**src/rtl/countdown_arb_pkg.sv**
```systemverilog
// Shared types and constants for the countdown arbiter.
// Combinational helpers only; no latency or flow control.
package countdown_arb_pkg;

    typedef enum logic [1:0] {
        IDLE = 2'd0,
        LOAD = 2'd1,
        RUN  = 2'd2,
        DONE = 2'd3
    } state_t;

    localparam int MAX_CNT_W = 32;

    // Counter reset constant: all ones across the low w bits.
    function automatic logic [MAX_CNT_W-1:0] cnt_rst_val(input int w);
        logic [MAX_CNT_W-1:0] v;
        v = '0;
        for (int i = 0; i < MAX_CNT_W; i++) begin
            if (i < w) v[i] = 1'b1;
        end
        return v;
    endfunction

endpackage

```
**src/rtl/rr_arbiter.sv**
```systemverilog
// Round-robin pick: first set req bit at or after rr_ptr, wrapping.
// Purely combinational; no backpressure.
module rr_arbiter #(
    parameter int NUM_REQ = 4
) (
    input  logic [NUM_REQ-1:0]         req,
    input  logic [$clog2(NUM_REQ)-1:0] rr_ptr,
    output logic [NUM_REQ-1:0]         win_oh,
    output logic [$clog2(NUM_REQ)-1:0] win_idx,
    output logic                       any
);
    localparam int IDX_W = $clog2(NUM_REQ);

    int   k;
    logic found;

    always_comb begin
        win_oh  = '0;
        win_idx = '0;
        found   = 1'b0;
        k       = 0;
        for (int i = 0; i < NUM_REQ; i++) begin
            k = int'(rr_ptr) + i;
            if (k >= NUM_REQ) k = k - NUM_REQ;
            if (!found && req[k]) begin
                found     = 1'b1;
                win_idx   = IDX_W'(k);
                win_oh[k] = 1'b1;
            end
        end
    end

    assign any = |req;

endmodule

```
**src/rtl/countdown_arbiter.sv**
```systemverilog
// Round-robin sharing of one down-counter; grant at t+1, cnt=L at t+2, done at t+3+L.
// Requesters wait by holding req; dropping req aborts. COUNTDOWN_ARB_PAUSE_EN adds hold to freeze RUN.
module countdown_arbiter
    import countdown_arb_pkg::*;
#(
    parameter int NUM_REQ = 4,
    parameter int CNT_W   = 4
) (
    input  logic                     clk,
    input  logic                     rst,
    input  logic [NUM_REQ-1:0]       req,
    input  logic [NUM_REQ*CNT_W-1:0] load_val,
    output logic [NUM_REQ-1:0]       gnt,
    output logic [NUM_REQ-1:0]       done,
    output logic                     busy,
    output logic [CNT_W-1:0]         cnt
`ifdef COUNTDOWN_ARB_PAUSE_EN
    ,
    input  logic                     hold
`endif
);
    localparam int               IDX_W   = $clog2(NUM_REQ);
    localparam logic [CNT_W-1:0] CNT_RST = CNT_W'(cnt_rst_val(CNT_W));

    state_t             state, state_nxt;
    logic [IDX_W-1:0]   g, g_nxt, g_inc;
    logic [IDX_W-1:0]   rr_ptr, ptr_nxt, win_idx;
    logic [NUM_REQ-1:0] win_oh, gnt_nxt, done_nxt;
    logic [CNT_W-1:0]   cnt_nxt;
    logic               any;
    logic               run_hold;

`ifdef COUNTDOWN_ARB_PAUSE_EN
    assign run_hold = hold;
`else
    assign run_hold = 1'b0;
`endif

    rr_arbiter #(.NUM_REQ(NUM_REQ)) u_arb (
        .req     (req),
        .rr_ptr  (rr_ptr),
        .win_oh  (win_oh),
        .win_idx (win_idx),
        .any     (any)
    );

    assign g_inc = (g == IDX_W'(NUM_REQ - 1)) ? '0 : g + 1'b1;

    always_comb begin
        state_nxt = state;
        g_nxt     = g;
        ptr_nxt   = rr_ptr;
        cnt_nxt   = cnt;
        case (state)
            IDLE: begin
                if (any) begin
                    g_nxt     = win_idx;
                    state_nxt = LOAD;
                end
            end
            LOAD: begin
                if (!req[g]) begin
                    state_nxt = IDLE;
                    ptr_nxt   = g_inc;
                end else begin
                    cnt_nxt   = load_val[g*CNT_W +: CNT_W];
                    state_nxt = RUN;
                end
            end
            RUN: begin
                // Abort outranks both hold and completion.
                if (!req[g]) begin
                    state_nxt = IDLE;
                    ptr_nxt   = g_inc;
                end else if (!run_hold) begin
                    if (cnt == '0) state_nxt = DONE;
                    else           cnt_nxt   = cnt - 1'b1;
                end
            end
            DONE: begin
                state_nxt = IDLE;
                ptr_nxt   = g_inc;
            end
            default: state_nxt = IDLE;
        endcase

        gnt_nxt  = '0;
        done_nxt = '0;
        if (state == IDLE && state_nxt == LOAD) gnt_nxt = win_oh;
        else if (state_nxt == RUN)              gnt_nxt = gnt;
        if (state_nxt == DONE)                  done_nxt = gnt;
    end

    always_ff @(posedge clk) begin
        if (rst) begin
            state  <= IDLE;
            g      <= '0;
            rr_ptr <= '0;
            cnt    <= CNT_RST;
            gnt    <= '0;
            done   <= '0;
            busy   <= 1'b0;
        end else begin
            state  <= state_nxt;
            g      <= g_nxt;
            rr_ptr <= ptr_nxt;
            cnt    <= cnt_nxt;
            gnt    <= gnt_nxt;
            done   <= done_nxt;
            busy   <= (state_nxt != IDLE);
        end
    end

endmodule
```
**config.mk**
```make
export PLATFORM = asap7
export DESIGN_NAME = countdown_arbiter
export DESIGN_NICKNAME = d
export VERILOG_FILES = /design/src/rtl/countdown_arb_pkg.sv /design/src/rtl/rr_arbiter.sv /design/src/rtl/countdown_arbiter.sv
export SDC_FILE = /design/constraint.sdc
export NUM_CORES = 1
export LEC_CHECK = 0
export BUFFER_PORTS_ARGS = -buffer_cell BUFx2_ASAP7_75t_R
export CAP_MARGIN = 15
export CORE_MARGIN = 1.5
export CORE_UTILIZATION = 55
export CORNER = TC
export CTS_CLUSTER_SIZE = 40
export DETAILED_ROUTE_END_ITERATION = 7
export MAX_ROUTING_LAYER = M5
export PLACE_DENSITY_LB_ADDON = 0.15
export SYNTH_ARGS = -nofsm -noshare
export SYNTH_HDL_FRONTEND = slang
export SYNTH_SLANG_ARGS = --single-unit
```
**constraint.sdc**
```tcl
# times in ps, capacitances in fF
create_clock -name clk -period 657 [get_ports clk]
set_input_delay 65.7 -clock clk [delete_from_list [all_inputs] [get_ports clk]]
set_output_delay 65.7 -clock clk [all_outputs]
set_load 0.5 [all_outputs]
```
==> results.sh, run 1 <==
export IMPL_critPathKind="register to register"
export IMPL_area_delta_synth_final_pct=16.3
export IMPL_finalWirelength_um=341
export IMPL_cp_required_ps=689
export IMPL_worstReg2RegEnd="gnt[1]"
export IMPL_clk_pin_slew_ps=35
export IMPL_cts_root_buffer="BUFx2"
export IMPL_synth_nets=190
export IMPL_clkSinkCount=19
export IMPL_fp_dieH_um=8.87
export IMPL_period_share_pct=50.1
export IMPL_max_vdd_ir_drop_mv=3.66
export IMPL_die_area_um2=78.7
export IMPL_die_x_um=8.87
export IMPL_cpMaxStageDelayCell="DFFHQNx1"
export IMPL_ctsHoldBuffers=0
export IMPL_cts_tree="done"
export IMPL_routabilityCongestion=0.510
export IMPL_num_rows=21
export IMPL_postCtsResizedCells=0
export IMPL_antenna_cells=0
export IMPL_cp_endpoint="gnt[1]"
export IMPL_vias_per_cell=5.97
export IMPL_startpoint="g[1]"
export IMPL_arrival_ps=362
export IMPL_fillers=196
export IMPL_synthTopCellsByCount="INVx1 (28), DFFHQNx1 (19), NAND2x1 (14), NOR2x1 (14)"
export IMPL_min_path_type="input pin to register"
export IMPL_clockBufferDepth=2
export IMPL_track_usage_pct=7.20
export IMPL_max_freq_ghz=3.04
export IMPL_ys_flop_type="DFFHQNx1"
export IMPL_rsz0062_at_grt="no"
export IMPL_cp_slowest_stage_delay_ps=130
export IMPL_relSlewSlack_pct=45.5
export IMPL_path_cells="NAND2x1 -> OA211x2 -> OR4x1 -> OR2x2 -> AOI21x1"
export IMPL_htreeDepth=1
export IMPL_cts_setup_buffers=0
export IMPL_async_flop_share_pct=0
export IMPL_ys_seq_area_share_pct=29.2
export IMPL_fin_nets=219
export IMPL_yosys_area_top_type_share_pct=29.2
export IMPL_r2r_slack_ps=328
export IMPL_rr_worst_depth=5
export IMPL_dpl_hpwl_um=286
export IMPL_coreArea_um2=33.1
export IMPL_finalHoldViolations=0
export IMPL_clkLatencyLatePin_ps=46
export IMPL_setup_viol=0
export IMPL_yosysMostFrequentCell="INVx1"
export IMPL_power_uw=117
export IMPL_ys_top_cells_by_area="DFFHQNx1 (29%), OA211x2 (7.4%), INVx1 (6.5%)"
export IMPL_portBuffers=34
export IMPL_cp_end_kind="register"
export IMPL_crit_fanout=22
export IMPL_grt_overflow=0
export IMPL_p_leak_uw=0.0180
export IMPL_startpoint_type="register"
export IMPL_ys_warnings_count=1
export IMPL_yosysUniqueCellTypes=30
export IMPL_synth_area_leader_cell="DFFHQNx1"
export IMPL_syn_area_um2=19.0
export IMPL_worstMarginPinSlew_ps=174
export IMPL_initial_core_util_pct=57.4
export IMPL_grt_pass1_vias=1355
export IMPL_status="finished, final reports clean"
export IMPL_syn_inst=168
export IMPL_drv_cap=0
export IMPL_cts_buffers=3
export IMPL_drtAntennaViolNets=0
export IMPL_drive_above_1_share_pct=38.8
export IMPL_fin_skew_ps=3.44
export IMPL_report_final_slew_viol_count=0
export IMPL_grt_max_degree=23
export IMPL_synth_seq_cells=19
export IMPL_firstDrtPassIters=2
export IMPL_drc=0
export IMPL_timing_rr_start="g[1]"
export IMPL_setup_tns_final_ps=0
export IMPL_wl_per_cell_um=1.43
export IMPL_drt_iter0_drc=12
export IMPL_period_minus_slack_ps=329
export IMPL_grt_pass1_wl_um=582
export IMPL_powerDensity_mw_per_mm2=5290
export IMPL_io_pin_count=35
export IMPL_num_vias=1420
export IMPL_avgSynthCellArea_um2=0.113
==> layout by cell type, fill, tap and decap left out, types with 4 or more instances in the layout <==
master,count
OAI21x1,6
OR3x1,10
AOI21x1,4
OR4x1,4
INVx1,28
BUFx2,37
NOR2x1,14
OA211x2,12
NAND2x1,14
AND2x2,4
AO21x1,10
OA21x2,12
DFFHQNx1,19
==> flip-flops by register name, indices dropped and copies added, names as in the netlist <==
name	count
gnt	4
g	2
done	4
busy	1
state	2
rr_ptr	2
cnt	4
==> final cells by class <==
type	instances	area, um^2	area share [%]
Sequential cell	19	5.54	25.1
Inverter	30	1.34	6.08
Tap cell	42	1.22	5.55
Clock buffer	4	0.423	1.92
Timing Repair Buffer	34	2.48	11.2
Multi-Input combinational cell	109	11.1	50.1
==> stage by stage <==
| stage | utilization (%) | instances | hold slack (ps) | area [um^2] | worst slack (ps) |
|---|---|---|---|---|---|
| 2_1_floorplan | - | 168 | 55.8 | 19.0 | 406 |
| 3_3_place_gp | 65.5 | 234 | 58.3 | 21.7 | 334 |
| 3_5_place_dp | 65.5 | 234 | 59.6 | 21.7 | 331 |
| 4_1_cts | 66.8 | 238 | 45.9 | 22.1 | 329 |
| 5_1_grt | 66.8 | 238 | 44.9 | 22.1 | 316 |
| 6_report | 66.8 | 238 | 46.1 | 22.1 | 328 |
==> metal layers <==
metal  up-vias  GRT usage [%]  wire [um]
M1         621              -          -
M2         694           12.9        140
M3          83           9.80        149
M4          22           2.10         30
M5           0           2.32         21
M6           0              -          0
M7           -              -          0
==> kinds of logic (layout without fill, tap and decap cells) <==
family	Yosys count	count (layout)	synth area share [%]
compound gates	51	51	29.7
xor+xnor	2	2	1.69
buf+inv	40	68	12.5
flops	19	19	29.2
simple gates	56	56	26.9
==> worst min path at each step <==
| stage | to | start | cells after the start | slack (ps) |
|---|---|---|---|---|
| 2_1_floorplan | done[1] | gnt[1] | 1 | 56 |
| 3_3_place_gp | done[1] | gnt[1] | 1 | 58 |
| 3_5_place_dp | done[1] | gnt[1] | 1 | 60 |
| 4_1_cts | state[0] | rst | 2 | 46 |
| 5_1_grt | state[0] | rst | 2 | 45 |
| 6_report | state[0] | rst | 2 | 46 |
==> report_power, final <==
group          internal [uW]  switching (uW)  total (uW)
sequential              40.9            8.42        49.3
combinational           25.4            19.8        45.3
clock                   11.1            11.0        22.1
==> critical path: cells and delay by family, from the launching register on <==
kind,cells,cell delay (ps)
AO/OA/AOI/OAI,2,56
AND/OR/NAND/NOR,3,128
flip-flops,1,130
Note: power is estimated with default switching activity, not from simulation.
==> inputs of run 2 (changes only) <==
- ABC_AREA: not set -> 1
- clock period: 657 -> 315 ps (I/O delays scaled with it)
==> results.sh, run 2 <==
export IMPL_max_vdd_ir_drop_mv=4.63
export IMPL_report_final_slew_viol_count=0
export IMPL_synth_nets=224
export IMPL_setup_viol=0
export IMPL_num_rows=23
export IMPL_status="finished, final reports clean"
export IMPL_worstReg2RegEnd="gnt[2]"
export IMPL_grt_max_degree=16
export IMPL_yosysMostFrequentCell="NOR2x1"
export IMPL_wl_m2_um=165
export IMPL_internal_power_uw=207
export IMPL_wl_m4_um=20
export IMPL_dp_cells=280
export IMPL_critPathKind="register to register"
export IMPL_drtAntennaViolNets=0
export IMPL_clk_pin_slew_ps=35
export IMPL_setup_tns_final_ps=0
export IMPL_cts_tree="done"
export IMPL_path_cells="BUFx6f -> INVx3 -> NOR2x1 -> NOR2x1 -> NOR2x2 -> INVx3 -> NOR2x1 -> AOI21x1 -> NAND2x1 -> OAI21x1 -> AOI21x1"
export IMPL_async_flop_share_pct=0
export IMPL_syn_inst=202
export IMPL_relSlewSlack_pct=76.1
export IMPL_drive_above_1_share_pct=35.7
export IMPL_ctsHoldBuffers=0
export IMPL_startpoint_type="register"
export IMPL_switching_share_pct=44.9
export IMPL_grt_overflow=0
export IMPL_synth_area_leader_cell="DFFHQNx1"
export IMPL_p_leak_uw=0.0227
export IMPL_crit_family="simple AND/OR/NAND/NOR gates"
export IMPL_drv_cap=0
export IMPL_largestRegisters="cnt (4), done (4), gnt (4)"
export IMPL_ys_warnings_count=1
export IMPL_whs_endpoint="gnt[2]"
export IMPL_crit_cells=11
export IMPL_clkLatencyLatePin_ps=47
export IMPL_timing_rr_start="rr_ptr[0]"
export IMPL_cpMaxStageDelayCell="DFFHQNx1"
export IMPL_cpMostUsedCell="NOR2x1"
export IMPL_avgSynthCellArea_um2=0.114
export IMPL_ys_top_cells_by_area="DFFHQNx1 (24%), AOI21x1 (9.6%), NOR2x1 (9.5%)"
export IMPL_track_usage_pct=7.38
export IMPL_post_route_util_pct=67.6
export IMPL_synthTopCellsByCount="NOR2x1 (25), INVx1 (24), NAND2x1 (21)"
export IMPL_cp_slowest_stage_delay_ps=59
export IMPL_pwr_share_comb_pct=59.5
export IMPL_num_vias=1644
export IMPL_yosys_area_top_type_share_pct=24.1
export IMPL_p_sw_uw=168
export IMPL_ys_seq_area_share_pct=24.1
export IMPL_min_path_type="input pin to register"
export IMPL_rr_worst_depth=11
export IMPL_finalWirelength_um=394
export IMPL_cp_end_kind="register"
export IMPL_final_cells=284
export IMPL_area_delta_synth_final_pct=17.2
export IMPL_final_common_cell="BUFx2"
export IMPL_cts_root_buffer="BUFx2"
export IMPL_final_cell_mix="BUFx2 (37), NOR2x1 (25), INVx1 (24)"
export IMPL_clkSinkCount=19
export IMPL_yosysUniqueCellTypes=26
export IMPL_io_pin_count=35
export IMPL_max_freq_ghz=3.42
export IMPL_portBuffers=34
export IMPL_cp_required_ps=348
export IMPL_wl_per_cell_um=1.39
export IMPL_clkPwrFrac_pct=12.4
export IMPL_routabilityCongestion=0.545
export IMPL_hold_depth=2
export IMPL_dpl_hpwl_um=345
export IMPL_drt_iter0_drc=23
export IMPL_htreeDepth=1
export IMPL_drc=0
export IMPL_hold_path_startpoint="rst"
export IMPL_grt_pass1_wl_um=676
export IMPL_pwr_share_seq_pct=28.1
export IMPL_cts_buffers=3
export IMPL_firstDrtPassIters=3
export IMPL_arrival_ps=326
export IMPL_rsz0062_at_grt="no"
export IMPL_fin_skew_ps=3.74
export IMPL_finalHoldViolations=0
export IMPL_antenna_cells=0
export IMPL_die_x_um=9.47
export IMPL_fin_nets=261
export IMPL_clockBufferDepth=2
export IMPL_period_share_pct=93.0
export IMPL_crit_fanout=15
export IMPL_ys_flop_type="DFFHQNx1"
export IMPL_synth_seq_cells=19
export IMPL_syn_area_um2=23.0
export IMPL_grt_pass1_vias=1646
export IMPL_powerDensity_mw_per_mm2=13900
export IMPL_worstMarginPinSlew_ps=76.4
export IMPL_die_area_um2=89.6
export IMPL_postCtsResizedCells=0
export IMPL_cts_setup_buffers=0
export IMPL_m3WireLength_um=181
export IMPL_initial_core_util_pct=57.6
export IMPL_fp_dieH_um=9.47
export IMPL_period_minus_slack_ps=293
export IMPL_r2r_slack_ps=22
export IMPL_vias_per_cell=5.79
export IMPL_cp_num_buf_inv=3
export IMPL_coreArea_um2=39.9
-- run 2: area by class of cell --
cell class / instances / area (um^2)
Fill cell: 245 / 12.9
Sequential cell: 19 / 5.54
Timing Repair Buffer: 38 / 2.89
Inverter: 30 / 1.47
Tap cell: 46 / 1.34
Multi-Input combinational cell: 147 / 15.3
Clock buffer: 4 / 0.423
-- run 2: worst register-to-register path, stage by stage (launching register included) --
cell	delay [ps]
DFFHQNx1	59
BUFx6f	28
INVx3	22
NOR2x1	21
NOR2x1	24
NOR2x2	24
INVx3	14
NOR2x1	26
AOI21x1	16
NAND2x1	17
OAI21x1	12
AOI21x1	14
-- run 2: kinds of logic after synthesis --
group	count (synthesis)	synth area share, %
xor gates and xnor gates	3	2.09
AOI/OAI and AO/OA	63	29.9
DFF	19	24.1
buffers and inverters	36	9.38
and+or+nand+nor	81	34.5
-- run 2: power groups by stage --
| stage | Combinational (uW) | Clock [uW] | Sequential (uW) |
|---|---|---|---|
| after detailed placement | 225 | 0 | 109 |
| after global placement | 223 | 0 | 109 |
| after global routing | 235 | 48.7 | 106 |
| after floorplan | 200 | 0 | 106 |
| after CTS | 225 | 47.0 | 105 |
| final | 223 | 46.4 | 105 |
-- run 2: how the worst max path moves through the flow --
| stage | from | endpoint | slack (ps) |
|---|---|---|---|
| 4_1_cts | rr_ptr[0] | gnt[2] | 23 |
| 2_1_floorplan | g[1] | cnt[1] | 25 |
| 3_5_place_dp | rr_ptr[0] | gnt[0] | 27 |
| 6_report | rr_ptr[0] | gnt[2] | 22 |
| 5_1_grt | rr_ptr[0] | gnt[2] | 10 |
| 3_3_place_gp | rr_ptr[0] | gnt[2] | 31 |
-- run 2: routing by layer --
layer	up-vias	GRT usage (%)	part of all wire, %
M7	-	-	0
M6	0	-	0
M5	0	2.00	6.6
M4	25	1.84	5.1
M3	54	11.2	46
M2	843	12.5	42
M1	722	-	-
-- run 2: stage by stage --
step / setup slack (ps) / hold slack, ps / total power, uW / instance area [um^2]
finish: 22.2 / 16.1 / 375 / 27.0
global route: 9.55 / 15.5 / 390 / 27.0
CTS: 23.3 / 14.3 / 377 / 27.0
detailed placement: 27.1 / 55.8 / 333 / 26.5
global placement: 31.1 / 55.0 / 332 / 26.5
floorplan: 25.4 / 31.1 / 306 / 23.0
==> inputs of run 3 (changes only) <==
- MAX_ROUTING_LAYER: M5 -> not set
==> results.sh, run 3 (same netlist as run 2, synthesis figures left out) <==
export IMPL_status="finished, final reports clean"
export IMPL_power_uw=364
export IMPL_internal_power_uw=196
export IMPL_cp_required_ps=347
export IMPL_place_ws_ps=27.2
export IMPL_num_vias=1653
export IMPL_dp_cells=280
export IMPL_pwr_share_comb_pct=61.2
export IMPL_m4_usage_pct=1.61
export IMPL_dpl_hpwl_um=340
export IMPL_arrival_ps=324
export IMPL_grt_pass1_vias=1622
export IMPL_report_final_slew_viol_count=0
export IMPL_worstMarginPinSlew_ps=76.0
export IMPL_powerDensity_mw_per_mm2=13600
export IMPL_vias_per_cell=5.82
export IMPL_relSlewSlack_pct=76.3
export IMPL_p_leak_uw=0.0224
export IMPL_drc=0
export IMPL_clockBufferDepth=2
export IMPL_cts_tree="done"
export IMPL_clkPwrFrac_pct=9.9
export IMPL_postCtsResizedCells=0
export IMPL_fillers=242
export IMPL_initial_core_util_pct=57.6
export IMPL_grt_busiest_layer="M2"
export IMPL_finalHoldViolations=0
export IMPL_clkSinkCount=19
export IMPL_final_common_cell="BUFx2"
export IMPL_io_pin_count=35
export IMPL_rsz0062_at_grt="no"
export IMPL_startpoint_type="register"
export IMPL_fp_dieH_um=9.47
export IMPL_routabilityCongestion=0.499
export IMPL_portBuffers=34
export IMPL_postPlaceCellArea_um2=26.5
export IMPL_grt_use_m2_pct=12.4
export IMPL_ctsHoldBuffers=0
export IMPL_critPathKind="register to register"
export IMPL_switching_share_pct=46.0
export IMPL_finalWirelength_um=384
export IMPL_drtAntennaViolNets=0
export IMPL_cts_buffers=3
export IMPL_p_sw_uw=167
export IMPL_grt_overflow=0
export IMPL_cts_root_buffer="BUFx2"
export IMPL_max_vdd_ir_drop_mv=4.29
export IMPL_seqCellArea_um2=5.54
export IMPL_die_area_um2=89.6
export IMPL_clk_pin_slew_ps=34
export IMPL_crit_fanout=15
export IMPL_drive_above_1_share_pct=35.7
export IMPL_area_delta_synth_final_pct=16.7
export IMPL_fin_nets=261
export IMPL_antenna_cells=0
export IMPL_final_area_um2=26.8
export IMPL_final_cells=284
export IMPL_wl_per_cell_um=1.35
export IMPL_min_path_type="input pin to register"
export IMPL_grt_use_m3_pct=10.9
export IMPL_multiInputGateArea_um2=15.3
export IMPL_setup_viol=0
export IMPL_final_cell_mix="BUFx2 (38), NOR2x1 (25), INVx1 (24)"
export IMPL_cp_end_kind="register"
export IMPL_num_rows=23
export IMPL_drv_cap=0
export IMPL_die_x_um=9.47
export IMPL_htreeDepth=1
export IMPL_max_freq_ghz=3.43
export IMPL_fin_skew_ps=3.72
export IMPL_grt_pass1_wl_um=670
export IMPL_drt_iter0_drc=9
export IMPL_setup_ws_ps=23.4
export IMPL_firstDrtPassIters=3
export IMPL_largestRegisters="cnt (4), done (4), gnt (4)"
export IMPL_period_share_pct=92.6
export IMPL_grt_max_degree=16
export IMPL_setup_tns_final_ps=0
export IMPL_r2r_slack_ps=23
export IMPL_pwr_share_seq_pct=29.0
export IMPL_track_usage_pct=5.58
export IMPL_cts_setup_buffers=0
export IMPL_coreArea_um2=39.9
export IMPL_clkLatencyLatePin_ps=46
export IMPL_period_minus_slack_ps=292
==> run 3: power by group through the flow <==
stage	combinational, uW	sequential (uW)	clock, uW
final	222	105	35.9
after CTS	224	105	35.9
after global routing	235	106	37.8
after global placement	223	109	0
after floorplan	200	106	0
after detailed placement	224	109	0
==> run 3: stage by stage <==
step / hold slack, ps / utilization (%)
4_1_cts: 16.1 / 67.2
3_5_place_dp: 55.9 / 66.5
2_1_floorplan: 31.1 / -
3_3_place_gp: 55.0 / 66.5
5_1_grt: 15.9 / 67.2
6_report: 16.4 / 67.2
==> run 3: final timing paths <==
kind | start | endpoint | depth (start not counted)
setup / recovery | rr_ptr[0] | gnt[0] | 11
hold / removal | rst | gnt[1] | 2
setup reg to reg | rr_ptr[0] | gnt[0] | 11
hold reg to reg | cnt[3] | cnt[3] | 1
==> run 3: worst max-delay path, stage by stage, from the launching register on <==
cell	delay, ps
DFFHQNx1	59
BUFx6f	28
INVx3	21
NOR2x1	21
NOR2x1	24
NOR2x2	24
INVx3	13
NOR2x1	26
AOI21x1	15
NAND2x1	16
OAI21x1	12
AOI21x1	14
==> run 3: layer usage <==
metal  routed length, um  vias up
M7                     0        -
M6                     0        0
M5                    27        0
M4                    25       23
M3                   174       66
M2                   157      842
M1                     -      722
==> run 3: final cells by class <==
type,instances,area share [%]
tap,46,5.00
sequential,19,20.7
inverter,30,5.49
multi-input combinational,147,57.0
clock buffer,4,1.09
timing repair buffer,38,10.8
